--- config.mk ---
export PLATFORM = asap7
export DESIGN_NAME = quad_phase_pulser
export DESIGN_NICKNAME = d
export VERILOG_FILES = /design/src/rtl/quad_timing_pkg.sv /design/src/rtl/quad_down_counter.sv /design/src/rtl/quad_phase_pulser.sv
export SDC_FILE = /design/constraint.sdc
export NUM_CORES = 1
export LEC_CHECK = 0
export ABC_AREA = 1
export BUFFER_PORTS_ARGS = -buffer_cell BUFx3_ASAP7_75t_R
export CORE_MARGIN = 1
export CORE_UTILIZATION = 35
export CORNER = TC
export CTS_BUF_LIST = BUFx2_ASAP7_75t_R BUFx4_ASAP7_75t_R BUFx8_ASAP7_75t_R
export CTS_CLUSTER_SIZE = 16
export DETAILED_ROUTE_END_ITERATION = 12
export SLEW_MARGIN = 10
export SYNTH_ARGS = -nofsm -noshare
export SYNTH_HDL_FRONTEND = slang
export SYNTH_SLANG_ARGS = --single-unit
--- constraint.sdc ---
# times in ps, capacitances in fF
create_clock -name clk -period 950 [get_ports clk]
set_input_delay 190 -clock clk [delete_from_list [all_inputs] [get_ports clk]]
set_output_delay 190 -clock clk [all_outputs]
set_load 2 [all_outputs]
--- src/rtl/quad_timing_pkg.sv ---
// Shared constants for the quad pulse timing blocks: FSM encoding, quad state
// boundaries, default counter width and a channel one-hot helper.
package quad_timing_pkg;

  localparam int CNT_W_DEFAULT = 16;
  localparam int N_CH_DEFAULT  = 4;

  localparam logic [1:0] ST_IDLE  = 2'd0;
  localparam logic [1:0] ST_DELAY = 2'd1;
  localparam logic [1:0] ST_PULSE = 2'd2;

  localparam logic [1:0] QUAD_LAST  = 2'b11;
  localparam logic [1:0] QUAD_FIRST = 2'b00;

  function automatic logic [N_CH_DEFAULT-1:0] chan_onehot(input logic [1:0] ch);
    logic [N_CH_DEFAULT-1:0] oh;
    oh     = '0;
    oh[ch] = 1'b1;
    return oh;
  endfunction

endpackage

--- src/rtl/quad_down_counter.sv ---
// Loadable down-counter shared by the DELAY and PULSE phases; stops at zero
// and flags both zero and the final (==1) count.
module quad_down_counter
  import quad_timing_pkg::*;
#(
  parameter int CNT_W = CNT_W_DEFAULT
) (
  input  logic             clk,
  input  logic             rst,
  input  logic             load,
  input  logic [CNT_W-1:0] load_val,
  input  logic             dec,
  output logic [CNT_W-1:0] count,
  output logic             zero,
  output logic             last
);

  logic [CNT_W-1:0] count_q, count_d;

  always_comb begin
    count_d = count_q;
    if (load) begin
      count_d = load_val;
    end else if (dec && (count_q != '0)) begin
      count_d = count_q - CNT_W'(1);
    end
  end

  always_ff @(posedge clk) begin
    if (rst) begin
      count_q <= '0;
    end else begin
      count_q <= count_d;
    end
  end

  assign count = count_q;
  assign zero  = (count_q == '0);
  assign last  = (count_q == CNT_W'(1));

endmodule

--- src/rtl/quad_phase_pulser.sv ---
// Fires one delayed, timed pulse on the channel named by each new quad state.
// Optional QUAD_CYCLE_COUNT_EN enables the completed-quad-cycle counter.
module quad_phase_pulser
  import quad_timing_pkg::*;
#(
  parameter int CNT_W = CNT_W_DEFAULT,
  parameter int N_CH  = N_CH_DEFAULT
) (
  input  logic             clk,
  input  logic             rst,
  input  logic             enable,
  input  logic [1:0]       state,
  input  logic             initial_state,
  input  logic [CNT_W-1:0] delay,
  input  logic [CNT_W-1:0] width,
  output logic [N_CH-1:0]  chan_out,
  output logic             busy,
  output logic             overrun,
  output logic [CNT_W-1:0] cycle_count
);

  logic [1:0]       state_q;
  logic [1:0]       fsm_q, fsm_d;
  logic [1:0]       ch_q, ch_d;
  logic [CNT_W-1:0] wid_q, wid_d;
  logic [N_CH-1:0]  chan_q, chan_d;
  logic             overrun_q, overrun_d;

  logic             cnt_load, cnt_dec, cnt_zero, cnt_last;
  logic [CNT_W-1:0] cnt_val, cnt_count;
  logic             change_event;
  logic             busy_w;

  assign change_event = (state != state_q) && enable && !initial_state;
  assign busy_w       = (fsm_q != ST_IDLE);

  quad_down_counter #(.CNT_W(CNT_W)) u_cnt (
    .clk      (clk),
    .rst      (rst),
    .load     (cnt_load),
    .load_val (cnt_val),
    .dec      (cnt_dec),
    .count    (cnt_count),
    .zero     (cnt_zero),
    .last     (cnt_last)
  );

  always_comb begin
    fsm_d     = fsm_q;
    ch_d      = ch_q;
    wid_d     = wid_q;
    chan_d    = chan_q;
    overrun_d = overrun_q;
    cnt_load  = 1'b0;
    cnt_dec   = 1'b0;
    cnt_val   = delay;
    // A new change always wins: abort whatever is running and restart timing.
    if (change_event) begin
      overrun_d = overrun_q | busy_w;
      ch_d      = state;
      wid_d     = width;
      cnt_load  = 1'b1;
      cnt_val   = delay;
      chan_d    = '0;
      fsm_d     = ST_DELAY;
    end else begin
      case (fsm_q)
        ST_DELAY: begin
          if (cnt_zero) begin
            if (wid_q == '0) begin
              fsm_d = ST_IDLE;
            end else begin
              fsm_d    = ST_PULSE;
              cnt_load = 1'b1;
              cnt_val  = wid_q;
              chan_d   = chan_onehot(ch_q);
            end
          end else begin
            cnt_dec = 1'b1;
          end
        end
        ST_PULSE: begin
          cnt_dec = 1'b1;
          if (cnt_last) begin
            fsm_d  = ST_IDLE;
            chan_d = '0;
          end
        end
        default: begin
          fsm_d = ST_IDLE;
        end
      endcase
    end
  end

  always_ff @(posedge clk) begin
    if (rst) begin
      state_q   <= 2'b00;
      fsm_q     <= ST_IDLE;
      ch_q      <= 2'b00;
      wid_q     <= '0;
      chan_q    <= '0;
      overrun_q <= 1'b0;
    end else begin
      state_q   <= state;
      fsm_q     <= fsm_d;
      ch_q      <= ch_d;
      wid_q     <= wid_d;
      chan_q    <= chan_d;
      overrun_q <= overrun_d;
    end
  end

  assign chan_out = chan_q;
  assign busy     = busy_w;
  assign overrun  = overrun_q;

`ifdef QUAD_CYCLE_COUNT_EN
  logic [CNT_W-1:0] cycle_q, cycle_d;

  always_comb begin
    cycle_d = cycle_q;
    if (change_event && (state_q == QUAD_LAST) && (state == QUAD_FIRST)) begin
      cycle_d = cycle_q + CNT_W'(1);
    end
  end

  always_ff @(posedge clk) begin
    if (rst) begin
      cycle_q <= '0;
    end else begin
      cycle_q <= cycle_d;
    end
  end

  assign cycle_count = cycle_q;
`else
  assign cycle_count = '0;
`endif

endmodule

Word level (Yosys, flattened, before mapping) --
Cells that the tools add are included.
Cells by class: reduce and logical (&&, ||, !) cells 15, bitwise gates (word level) 1, muxes and demuxes 24, magnitude comparators 2, $add $sub $neg 1, equal/unequal tests 9
Operators by type and width (count):
- 2-to-1 mux 16 bit | 6
- logical NOT 16 bit | 2
- == test 16 x 1 -> 1 bit (second input constant) | 1
- nonzero test 16 bit | 1
- subtractor 16 x 1 -> 16 bit (second input constant) | 1
- 2-to-1 mux 4 bit | 3
- 2-to-1 mux 1 bit | 8
- one-hot mux 4 bit (2 select lines) | 1
- 2-to-1 mux 2 bit | 3
- inequality test 2 bit (second input constant) | 3
- inequality test 3 bit (second input constant) | 2
- nonzero test 2 bit | 3
- logical AND 1 bit | 4
- one-hot mux 2 bit (2 select lines) | 1
- AND reduction 2 bit | 2
- AND reduction 4 bit | 1
- less-than comparator 2 x 3 -> 1 bit (second input constant) | 1
- demux 1 bit (select 2 bit) | 1
- == test 2 x 1 -> 1 bit (second input constant) | 1
- == test 2 bit (second input constant) | 1
- >= comparator 2 x 1 -> 1 bit (second input constant) | 1
- inequality test 2 bit | 1
- one-hot mux 1 bit (2 select lines) | 1
- OR reduction 2 bit | 1
- other kinds (2) | 2
Storage, ports and cells: input bits 38, flip-flop bits (word level) 43, word-level logic and storage cells 60

Logic depth before layout (Yosys ltp) --
Gate-level depths: netlist of the first run.
depth in word-level cells 7, mapped depth 11, gate-level depth less buffers 10

Hierarchy --
From an unflattened synthesis of the first run, not the netlist that was laid out.
Second synthesis, totals: cell total of the unflattened synthesis 399, area, all modules 46.802 µm²
By module, submodules not included:
- quad_phase_pulser | instances 1, cells an instance 225, area each 26.113 µm²
- quad_down_counter | instances 1, cells an instance 174, area each 20.689 µm²

Worst setup path after synthesis of the first run --
OpenSTA, ideal clock, no wires.
path kind input-to-reg, from input port state[0], to register u_cnt.count_q[0], in the netlist u_cnt.count[0], buffers on the path 1, slack 499.5 ps, library setup time 20.3 ps, arrival 430.2 ps, required time 929.7 ps, stages 8, cells stage by stage XOR2x2 AOI21x1 INVx1 OAI21x1 BUFx6f OAI22x1 NOR2x1 NOR2x2
Between the ends: longest elaborated chain between the ends 6
RTL lines:
- start: declaration | line quad_phase_pulser.sv:12 | input logic [1:0] state,
- inequality test 2 bit * | line quad_phase_pulser.sv:34 | assign change_event = (state != state_q) && enable && !initial_state;
- logical AND 1 bit * (2 in a row) | line quad_phase_pulser.sv:34
- 2-to-1 mux 1 bit | line quad_phase_pulser.sv:58 | if (change_event) begin
- logical AND 1 bit | line quad_down_counter.sv:24 | end else if (dec && (count_q != '0)) begin
- nonzero test 2 bit (no line)
- end signal: assignment | line quad_down_counter.sv:33 | count_q <= count_d;
- end: declaration | line quad_down_counter.sv:18 | logic [CNT_W-1:0] count_q, count_d;
Mark *: on every way between the ends. The rest lies on a longest branch, timed or not. A chain may end at the register's enable or synchronous reset.

Worst setup path after layout of the first run --
from input port state[0], to register u_cnt.count_q[10], in the netlist u_cnt.count[10]
Same word-level chain as after synthesis.

==> results of run 1 <==
## cell usage after synthesis, types with 2 or more instances
cell type   n
OAI21x1    26
NOR3x1      2
AND3x1      5
XOR2x2     11
OR3x1       2
DFFHQNx1   43
OR2x2       5
BUFx2      23
NOR2x1     48
OAI22x1    15
AND2x2     14
AOI21x1    27
OA211x2     4
AO21x2      7
OA22x2      2
BUFx6f      3
NAND2x1    47
BUFx3       2
NOR2x2     11
INVx1      38
NAND2x2     2
AO21x1     14
## area by class of cell
type,count,area share [%]
clock buffers,6,1.21
clock inverters,2,0.303
inverters,40,3.76
multi-input cells,245,54.1
flip-flops and latches,43,26.1
well taps,80,4.86
tie cells,16,1.46
repair buffers,45,8.19
## metrics by stage
stage | hold WS (ps) | instance area, µm² | total power [mW]
global placement | 63.2 | 47.3 | 0.150
global route | 65.5 | 48.0 | 0.185
floorplan | 67.4 | 43.3 | 0.143
detailed placement | 63.2 | 47.3 | 0.151
finish | 62.5 | 48.0 | 0.178
CTS | 63.1 | 48.0 | 0.179
## logic make-up (layout without fill, tap and decap cells)
logic type	after synthesis	after routing	share of synthesized area [%]
buf+inv	68	93	9.60
other cells	1	16	0.102
flops	43	43	29.4
simple gates	138	138	30.6
xor+xnor	11	11	4.13
compound gates	96	96	26.2
## routing by layer
| layer | part of all wire (%) | vias to the layer above | GRT usage [%] |
|---|---|---|---|
| M1 | - | 1192 | - |
| M2 | 40 | 1474 | 12.9 |
| M3 | 47 | 105 | 11.8 |
| M4 | 7.2 | 38 | 2.17 |
| M5 | 5.4 | 0 | 2.24 |
| M6 | 0 | 0 | 0 |
| M7 | 0 | - | 0 |
## state kept, by name, indices dropped and copies added (netlist names)
| signal | flops |
|---|---|
| wid_q | 16 |
| chan_out | 4 |
| ch_q | 2 |
| state_q | 2 |
| u_cnt.count | 16 |
| overrun | 1 |
| fsm_q | 2 |
## worst min-delay path by stage
stage,from,endpoint,slack [ps],cells after the start
floorplan,u_cnt.count[15],u_cnt.count[15],67,3
CTS,chan_out[3],chan_out[3],63,3
global route,chan_out[3],chan_out[3],66,3
detailed placement,chan_out[3],chan_out[3],63,3
global placement,chan_out[3],chan_out[3],63,3
finish,chan_out[3],chan_out[3],63,3
## worst min-delay path, stage by stage, from the launching register on
cell	delay, ps
DFFHQNx1	51
INVx1	11
OAI21x1	8
AOI21x1	8
## power by group through the flow
| stage | Sequential, mW | Combinational, mW | Clock [mW] |
|---|---|---|---|
| after detailed placement | 0.0702 | 0.0805 | 0 |
| after global placement | 0.0702 | 0.0801 | 0 |
| after floorplan | 0.0694 | 0.0735 | 0 |
| after global routing | 0.0683 | 0.0845 | 0.0321 |
| final | 0.0679 | 0.0803 | 0.0297 |
| after CTS | 0.0679 | 0.0808 | 0.0306 |
## layout by cell type, fill, tap and decap left out, types with 2 or more instances in the layout
cell and instances:
AO21x1 14, OR3x1 2, INVx3 2, BUFx4 5
DFFHQNx1 43, OR2x2 5, AND3x1 5, NOR3x1 2
OAI21x1 26, INVx1 38, TIELOx1 16, NOR2x2 11
OAI22x1 15, NOR2x1 48, NAND2x2 2, AO21x2 7
NAND2x1 47, OA22x2 2, OA211x2 4, AOI21x1 27
XOR2x2 11, AND2x2 14, BUFx3 45
==> summary.txt, run 1 <==
Global routing
  – First-pass GRT wire length: about 1300 µm
  – Pin count of the biggest net entering global routing: 40
  – Vias in the first global route: 2882
  – Gr usage total: between 5 and 6%
  – Grt total ovfl: 0

Clock network
  – Clock transition at path regs: around 25 ps
  – Root Driver: BUFx4
  – H-tree Lvls: 2
  – Cts hold-fix bufs: 0
  – Post-CTS Setup Inserts: 0
  – Sink Count: 43
  – CTS tree: done
  – Post-CTS Resized: 0
  – Cts bufs inserted: 5
  – Clock tree buffer depth: 2
  – Worst skew pair latency: 58 ps

Pwr
  – Clock power frac: ~17%
  – Sequential Power Share: 38.1%
  – Sw Share: 39.6%
  – Int Power: 107 µW
  – P_sw: 70.5 µW
  – Pwr dens: between 3000 and 4000 nW/µm²
  – Combinational share of power: 45.1%
  – Peak VDD IR: about 1.6 mV
  – Leakage: 38.8 nW

Synthesis
  – Synth Register Bits: 43
  – Top FF cell, synth: DFFHQNx1
  – Sequential fraction of the synthesis area: between 20% and 30%
  – Synth Cell Area: 42.7 µm²
  – Post-synth top area share: between 20 and 30%
  – Syn avg cell area: about 0.12 µm²
  – Synth cell types: 28
  – Async SR Flop Fraction: 0%
  – Synth area leader: DFFHQNx1
  – Gate Count Post-Synth: 357
  – Synth warn: 1
  – Synth top area cells: DFFHQNx1 29%, NOR2x1 9.8%, NAND2x1 9.6%

Drt
  – WL final: roughly 790 µm
  – DRT M2 WL: around 320 µm
  – Average routed wire per standard cell: between 1.5 and 2 µm
  – DR vias: around 2800
  – M4 routed WL: between 50 and 60 µm
  – DR iter-0 viols: 30
  – Vias/cell: just under 6
  – Drt drc: 0
  – Remaining antenna violation count after routing: 0
  – M3 wire length: between 300 and 400 µm
  – Drt pass-1 iters: 4

Hold path
  – Worst min path class: flip-flop to flip-flop

Floorplanning
  – Die area: ~170 µm²
  – Starting Density: 35.9%
  – CORE AREA: around 120 µm²
  – FP Rows: 40
  – Die Y: roughly 13 µm
  – Die X: approximately 13 µm
  – Ports: 60

Worst setup path
  – Critical path's largest stage delay: roughly 90 ps
  – Crit path max-delay family: buffers and inverters
  – Crit path buf inv count: 3
  – R2r setup slk: 522 ps
  – Reg-to-reg startpoint: u_cnt.count[9]
  – Worst setup EP type: flip-flop
  – Reg-to-Reg End: u_cnt.count[0]
  – Critical Path AT: 560 ps
  – Req. time, crit path: 997 ps
  – Crit path kind: input port to flip-flop
  – Most used cell, CP: BUFx3
  – Startpoint types: input port
  – Worst setup endpoint: u_cnt.count[10]
  – Slowest stage cell on the critical path: OAI21x1
  – Critical path fanouts, max: 18
  – Number of cells on the critical path: 9
  – R2R cell count: 8
  – Crit-path cells: BUFx3 > XOR2x2 > AOI21x1 > INVx1 > OAI21x1 > BUFx3 > OAI22x1 > NOR2x1 > NOR2x2
  – Worst Setup SP: state[0]

STA
  – Max Slew Vio Count: 0
  – RSZ-0062 raised after global routing: false
  – Post-layout min period: between 500 and 600 ps
  – Max Freq: 1950 MHz
  – Setup TNS: 0 ps
  – Post-route clock skew: 4.58 ps
  – Setup-failing EPs final: 0
  – Final setup margin: about 440 ps
  – Final Hold Fails: 0
  – Max-Slew Margin vs Limit: between 40% and 50%
  – Period utilization: 54.1%
  – Worst-Margin Slew: ~190 ps

Flow run
  – Max-capacitance violation count: 0

Layout
  – Reg area: between 10 and 15 µm²
  – Share of cells above drive strength 1: approximately 28%
  – Area grow syn2layout: 12.6%
  – Fillers: about 640
  – ANT cells: 0
  – Finished Core Util: between 40% and 50%
  – Multi-input gate area: around 26 µm²
  – Nets: around 430
  – Final Non-Filler Cells: 477

Place
  – GPL Wtd Cong: ~0.52
  – IO Port Bufs: 43
  – Dpl hpwl: slightly above 600 µm
  – Worst slack at placement: between 300 and 400 ps
  – Placed Cells: 469

Outcome
  – Status: complete, no violations
Note: power is estimated with default switching activity, not from simulation.
==> inputs of run 2 (changes only) <==
--- a/config.mk
+++ b/config.mk
@@ -5,7 +5,7 @@
 export SDC_FILE = /design/constraint.sdc
 export NUM_CORES = 1
 export LEC_CHECK = 0
-export ABC_AREA = 1
+export ABC_AREA = 0
 export BUFFER_PORTS_ARGS = -buffer_cell BUFx3_ASAP7_75t_R
 export CORE_MARGIN = 1
 export CORE_UTILIZATION = 35
==> constraint.sdc (replaced) <==
# times in ps, capacitances in fF
create_clock -name clk -period 495 [get_ports clk]
set_input_delay 99 -clock clk [delete_from_list [all_inputs] [get_ports clk]]
set_output_delay 99 -clock clk [all_outputs]
set_load 2 [all_outputs]
==> run 2 against run 1 <==
Against the previous run: hold slack got worse by 7.0 ps; non-clock buffer count rose by 1; sequential power rose by 91%; largest power group is now registers; critical path type is now flip-flop to flip-flop; clock skew rose by 1.4 ps.
==> summary.txt, run 2 <==
Drt
  – DR iter-0 viols: 69 (+130%)
  – Drt drc: 0 (unchanged)
  – Average routed wire per standard cell: 1.87 µm (+13%)
  – Drt pass-1 iters: 4 (unchanged)
  – DR vias: 2589 (-7.8%)
  – WL final: 725 µm (-8.3%)
  – Remaining antenna violation count after routing: 0 (unchanged)
  – Vias/cell: 6.67 (+13%)

STA
  – Setup-failing EPs final: 0 (unchanged)
  – Max Slew Vio Count: 0 (unchanged)
  – Post-route clock skew: 5.98 ps (+1.40 ps)
  – Post-layout min period: around 380 ps
  – RSZ-0062 raised after global routing: false
  – Max Freq: between 2000 and 3000 MHz
  – Max-Slew Margin vs Limit: 66.8% (+26 points)
  – Period utilization: between 70% and 80%
  – Final Hold Fails: 0 (unchanged)
  – Worst-Margin Slew: 106 ps (-82.4 ps)
  – Setup TNS: 0 ps (unchanged)

Floorplanning
  – Starting Density: 35.6% (-0.26 points)
  – Ports: 60 (unchanged)
  – FP Rows: 37 (-7.5%)
  – Die X: 12.1 µm (-7.0%)
  – Die area: 147 µm² (-13%)
  – CORE AREA: 101 µm² (-15%)
  – Die Y: 12.1 µm (-7.0%)

Worst setup path
  – Most used cell, CP: OA211x2
  – Critical path fanouts, max: 21 (+3)
  – Reg-to-Reg End: u_cnt.count[15]
  – Worst Setup SP: u_cnt.count[8]
  – Worst setup EP type: flip-flop
  – R2R cell count: 6 (-2)
  – Critical path's largest stage delay: 81 ps (-9 ps)
  – Worst setup endpoint: u_cnt.count[15]
  – Crit path kind: flip-flop to flip-flop
  – Crit-path cells: AND4x2 > AND5x2 > AO32x2 > OA211x2 > AO221x1 > OA211x2
  – Critical Path AT: 425 ps (-136 ps)
  – Slowest stage cell on the critical path: DFFHQNx1
  – R2r setup slk: 119 ps (-403 ps)
  – Startpoint types: flip-flop
  – Req. time, crit path: 544 ps (-453 ps)
  – Reg-to-reg startpoint: u_cnt.count[8]

Synthesis
  – XOR/XNOR Fraction of Synth Area: 5.80% (+1.7 points)
  – Most frequent cell after synthesis: DFFHQNx1
  – Commonest cells post-synth: 43 x DFFHQNx1, 25 x BUFx2, 22 x INVx1
  – Main combinational cell family by area after synthesis: compound AO/OA/AOI/OAI gates
  – Simple logic cell fraction of the synthesized area: 24.4% (-6.2 points)
  – Synth warn: 1 (unchanged)
  – Post-synth top area share: 34.9% (+5.5 points)
  – Synth area leader: DFFHQNx1
  – Synth Register Bits: 43 (unchanged)
  – Fraction of the mapped netlist area in compound gates: 25.2% (-0.93 points)
  – Syn avg cell area: 0.130 µm² (+8.9%)
  – Synth cell types: 37 (+32%)
  – Gate Count Post-Synth: 276 (-23%)
  – Synth Cell Area: 35.9 µm² (-16%)
  – Adder-Cell Fraction of Synth Area: 0% (unchanged)
  – Async SR Flop Fraction: 0% (unchanged)
  – Synth top area cells: DFFHQNx1 35%, OA211x2 6.8%, BUFx2 5.1%
  – Top FF cell, synth: DFFHQNx1
  – Sequential fraction of the synthesis area: 34.9% (+5.5 points)

Clock network
  – Worst skew pair latency: 57 ps (about the same)
  – Cts hold-fix bufs: 0 (unchanged)
  – Post-CTS Setup Inserts: 0 (unchanged)
  – Cts bufs inserted: 5 (unchanged)
  – Root Driver: BUFx2
  – H-tree Lvls: 2 (unchanged)
  – Sink Count: 43 (unchanged)
  – Clock tree buffer depth: 2 (unchanged)
  – CTS tree: done
  – Clock transition at path regs: 41 ps (+16 ps)
  – Post-CTS Resized: 0 (unchanged)

Layout
  – Most common cell after layout, fill and taps aside: BUFx3
  – ANT cells: 0 (unchanged)
  – Nets: 351 (-19%)
  – Final Non-Filler Cells: 388 (-19%)
  – Share of cells above drive strength 1: 41.1% (+13 points)
  – Commonest cells after routing, fill and taps aside: 46 x BUFx3, 43 x DFFHQNx1, 22 x INVx1
  – Fillers: 507 (-21%)
  – Area grow syn2layout: 13.8%

Pwr
  – Pwr dens: 6940 nW/µm² (+87%)
  – Leakage: 34.2 nW (-12%)
  – Combinational share of power: 37.1% (-8.0 points)
  – Sequential Power Share: 45.7% (+7.6 points)
  – Peak VDD IR: 1.41 mV (-12%)
  – Clock power frac: 17.2% (+0.5 points)
  – Sw Share: 33.2% (-6.5 points)
  – Power Total: 284 µW (+60%)
  – P_sw: 94.2 µW (+34%)
  – Int Power: 190 µW (+77%)

Global routing
  – Vias in the first global route: 2313 (-20%)
  – Pin count of the biggest net entering global routing: 37 (-7.5%)
  – Gr usage total: 5.99% (+0.019 points)
  – Grt total ovfl: 0 (unchanged)
  – First-pass GRT wire length: 1130 µm (-12%)

Hold path
  – Worst min path class: input port to flip-flop

Place
  – Dpl hpwl: 550 µm (-10%)
  – GPL Wtd Cong: 0.541 (+3.3%)
  – IO Port Bufs: 43 (unchanged)
  – Placed Cells: 380 (-19%)

Outcome
  – Status: complete, no violations

Flow run
  – Max-capacitance violation count: 0 (unchanged)
-- run 2: cell types whose count changed after synthesis, sizes merged, moves of 9 or more --
cell	before	now
NOR2	59	11
OA211	4	21
XNOR2	0	10
AND5	0	9
OAI21	26	0
AOI21	27	3
NAND2	49	17
OAI22	15	0
INV	40	22
AND4	1	11
AO32	0	10
-- run 2: stage by stage --
stage                     hold WS [ps]  utilization (%)  area [µm²]  setup slack, ps
after floorplan                   62.9                -        36.6              171
after global placement            68.4             39.9        40.3              123
after detailed placement          68.0             39.9        40.3              123
after CTS                         54.6             40.5        40.9              123
after global routing              52.4             40.5        40.9              111
final                             55.6             40.5        40.9              119
-- run 2: critical path: cells and delay by family, from the launching register on --
kind             cells  cell delay, ps
AO/OA/AOI/OAI        4             178
flip-flops           1              81
AND/OR/NAND/NOR      2             105
-- run 2: how the worst min path moves through the flow --
| stage | start | to | slack [ps] | cells past startpoint |
|---|---|---|---|---|
| after global placement | u_cnt.count[7] | u_cnt.count[7] | 68 | 1 |
| after detailed placement | u_cnt.count[7] | u_cnt.count[7] | 68 | 1 |
| after global routing | state[0] | state_q[0] | 52 | 2 |
| after CTS | state[0] | state_q[0] | 55 | 2 |
| final | state[0] | state_q[0] | 56 | 2 |
| after floorplan | u_cnt.count[7] | u_cnt.count[7] | 63 | 1 |
-- run 2: power by group through the flow --
stage / clock network (mW) / registers, mW / logic, mW
detailed placement: 0 / 0.134 / 0.105
floorplan: 0 / 0.132 / 0.0966
CTS: 0.0493 / 0.130 / 0.105
finish: 0.0489 / 0.130 / 0.105
global route: 0.0520 / 0.130 / 0.110
global placement: 0 / 0.134 / 0.105
-- run 2: layout make-up --
| class | count | area (µm²) | share of cell area (%) |
|---|---|---|---|
| clock inverters | 2 | 0.146 | 0.357 |
| tie cells | 16 | 0.700 | 1.71 |
| repair buffers | 46 | 4.02 | 9.84 |
| inverters | 22 | 0.962 | 2.35 |
| clock buffers | 6 | 0.437 | 1.07 |
| well taps | 74 | 2.16 | 5.28 |
| flip-flops and latches | 43 | 12.5 | 30.7 |
| multi-input cells | 179 | 19.9 | 48.7 |
-- run 2: per-layer routing --
layer / vias to the layer above / wire length (µm) / global-route usage (%)
M7: - / 0 / 0
M6: 0 / 0 / 0
M5: 0 / 32 / 2.25
M4: 35 / 72 / 2.28
M3: 158 / 319 / 10.9
M2: 1362 / 301 / 14.1
M1: 1034 / - / -
-- run 2: logic make-up (layout without fill, tap and decap cells) --
logic type      Yosys count  in the layout
simple gates             91             91
compound gates           75             75
buf+inv                  53             76
flops                    43             43
xor+xnor                 13             13
other cells               1             16
==> inputs of run 3 (changes only) <==
==> constraint.sdc (replaced) <==
# times in ps, capacitances in fF
create_clock -name clk -period 340 [get_ports clk]
set_input_delay 68 -clock clk [delete_from_list [all_inputs] [get_ports clk]]
set_output_delay 68 -clock clk [all_outputs]
set_load 2 [all_outputs]
==> run 3 against run 2 <==
Against the previous run: wire length increased by 3.3%; critical path depth grew 1; power rose by 50%; sequential share of layout area shrank 1.0 points; via count increased by 1.9%; sequential cell count stayed put; core utilization is 1.4 points higher; non-clock buffer count rose by 13; global-route usage up 0.15 points; count of clock-buffer cells in the layout is the same; die area did not move; largest cell class unchanged.
==> summary.txt, run 3 (synthesized netlist as in run 2, its figures left out) <==
Global routing
  – Grt total ovfl: 0 (unchanged)
  – Gr usage total: 6.13% (+0.15 points)
  – Vias in the first global route: 2466 (+6.6%)
  – GRT Max-Usage Layer: M2
  – M4 usage: 2.07% (-0.21 points)
  – Routing usage on M2: 14.8% (+0.68 points)
  – First-pass GRT wire length: 1170 µm (+3.6%)
  – Pin count of the biggest net entering global routing: 34 (-8.1%)
  – M3 usage: 11.3% (+0.41 points)

Layout
  – Final Non-Filler Cells: 401 (+3.4%)
  – Share of cells above drive strength 1: 43.4% (+2.3 points)
  – Commonest cells after routing, fill and taps aside: 57 x BUFx3, 43 x DFFHQNx1, 22 x INVx1
  – Fillers: 503 (-0.79%)
  – Design area: 42.3 µm² (+3.5%)
  – Multi-input gate area: 19.9 µm² (unchanged)
  – Area grow syn2layout: 17.8%
  – Nets: 364 (+3.7%)
  – ANT cells: 0 (unchanged)
  – Most common cell after layout, fill and taps aside: BUFx3
  – Reg area: 12.5 µm² (unchanged)

Clock network
  – Sink Count: 43 (unchanged)
  – H-tree Lvls: 2 (unchanged)
  – Clock tree buffer depth: 2 (unchanged)
  – Worst skew pair latency: 56 ps (about the same)
  – Cts bufs inserted: 5 (unchanged)
  – Clock transition at path regs: 43 ps (about the same)
  – Cts hold-fix bufs: 0 (unchanged)
  – CTS tree: done
  – Root Driver: BUFx2

Worst setup path
  – Worst setup EP type: flip-flop
  – Reg-to-Reg End: u_cnt.count[6]
  – Startpoint types: flip-flop
  – R2R cell count: 7 (+1)
  – Req. time, crit path: 394 ps (-150 ps)
  – Critical path fanouts, max: 15 (-29%)
  – Crit path kind: flip-flop to flip-flop
  – Critical Path AT: 385 ps (-40 ps)
  – R2r setup slk: 9 ps (-110 ps)
  – Reg-to-reg startpoint: u_cnt.count[11]

Outcome
  – Status: complete, no violations

Place
  – Placed Cells: 392 (+3.2%)
  – IO Port Bufs: 43 (unchanged)
  – Worst slack at placement: 12.8 ps (-110 ps)
  – Area after DPL: 41.5 µm² (+3.0%)
  – GPL Wtd Cong: 0.537 (-0.79%)
  – Dpl hpwl: 586 µm (+6.5%)

Floorplanning
  – Die Y: 12.1 µm (unchanged)
  – CORE AREA: 101 µm² (unchanged)
  – FP Rows: 37 (unchanged)
  – Die area: 147 µm² (unchanged)
  – Starting Density: 35.6% (unchanged)
  – Die X: 12.1 µm (unchanged)
  – Ports: 60 (unchanged)

Pwr
  – Int Power: 286 µW (+51%)
  – Combinational share of power: 40.5% (+3.4 points)
  – Clock power frac: 16.5% (-0.7 points)
  – Leakage: 36.8 nW (+7.5%)
  – Sw Share: 32.9% (-0.26 points)
  – Sequential Power Share: 43.0% (-2.7 points)
  – P_sw: 140 µW (+49%)
  – Peak VDD IR: 2.53 mV (+79%)
  – Pwr dens: 10100 nW/µm² (+45%)

Flow run
  – Max-capacitance violation count: 0 (unchanged)

STA
  – Worst-Margin Slew: 92.1 ps (-14.3 ps)
  – Max Slew Vio Count: 0 (unchanged)
  – Post-route clock skew: 6.28 ps (+0.303 ps)
  – Max Freq: 3020 MHz (+14%)
  – Final setup margin: 9.38 ps (-110 ps)
  – RSZ-0062 raised after global routing: false
  – Max-Slew Margin vs Limit: 71.2% (+4.5 points)
  – Period utilization: 97.2% (+21 points)
  – Post-layout min period: 331 ps (-45.3 ps)
  – Setup TNS: 0 ps (unchanged)
  – Setup-failing EPs final: 0 (unchanged)
  – Final Hold Fails: 0 (unchanged)

Drt
  – WL final: 749 µm (+3.3%)
  – Drt pass-1 iters: 4 (unchanged)
  – Drt drc: 0 (unchanged)
  – DR iter-0 viols: 26 (-62%)
  – Remaining antenna violation count after routing: 0 (unchanged)
  – Average routed wire per standard cell: 1.87 µm (about the same)
  – DR vias: 2639 (+1.9%)
  – Vias/cell: 6.58 (-1.4%)

Hold path
  – Hold Path Sink: state_q[0]
  – Hold_sp: state[0]
  – Hold Path Stages: 2 (unchanged)
  – Worst min path class: input port to flip-flop
[run 3: repair_timing]
action,in CTS,in global routing
gates resized for setup,0,1
endpoints found under the setup margin,0,6
setup buffers,0,1
endpoints found under the hold margin,0,0
[run 3: cell type report]
| class | count | area share [%] |
|---|---|---|
| flip-flops and latches | 43 | 29.6 |
| tie cells | 16 | 1.65 |
| multi-input cells | 179 | 47.1 |
| clock inverters | 2 | 0.345 |
| inverters | 22 | 2.27 |
| repair buffers | 59 | 12.9 |
| well taps | 74 | 5.10 |
| clock buffers | 6 | 1.03 |
[run 3: layer usage]
metal	wire, µm	vias to the layer above
M7	0	-
M6	0	0
M5	27	0
M4	72	33
M3	338	179
M2	311	1367
M1	-	1060
[run 3: worst max-delay path: stages (launching register included)]
cell and delay [ps]:
DFFHQNx1 65, AND4x2 47, AND5x2 51, AO32x2 41, OA211x2 46, BUFx12f 29
AOI21x1 10, OA211x2 36
[run 3: power groups by stage]
stage / sequential [mW] / combinational [mW] / clock [mW]
6_report: 0.183 / 0.173 / 0.0703
5_1_grt: 0.184 / 0.180 / 0.0755
4_1_cts: 0.183 / 0.169 / 0.0715
3_5_place_dp: 0.190 / 0.169 / 0
3_3_place_gp: 0.190 / 0.169 / 0
2_1_floorplan: 0.192 / 0.141 / 0
[run 3: stage by stage]
| stage | power, mW | hold WS [ps] | utilization (%) |
|---|---|---|---|
| floorplan | 0.332 | 62.9 | - |
| global placement | 0.359 | 66.6 | 41.2 |
| detailed placement | 0.359 | 67.3 | 41.2 |
| CTS | 0.424 | 24.6 | 41.7 |
| global route | 0.440 | 23.7 | 41.9 |
| finish | 0.426 | 26.1 | 41.9 |
[run 3: worst max path at each step]
| stage | endpoint | slack [ps] | start |
|---|---|---|---|
| after floorplan | u_cnt.count[9] | 16 | u_cnt.count[8] |
| after global placement | u_cnt.count[6] | 17 | u_cnt.count[9] |
| after detailed placement | u_cnt.count[7] | 13 | u_cnt.count[9] |
| after CTS | u_cnt.count[3] | 8 | u_cnt.count[9] |
| after global routing | u_cnt.count[7] | 0.7 | u_cnt.count[11] |
| final | u_cnt.count[6] | 9 | u_cnt.count[11] |
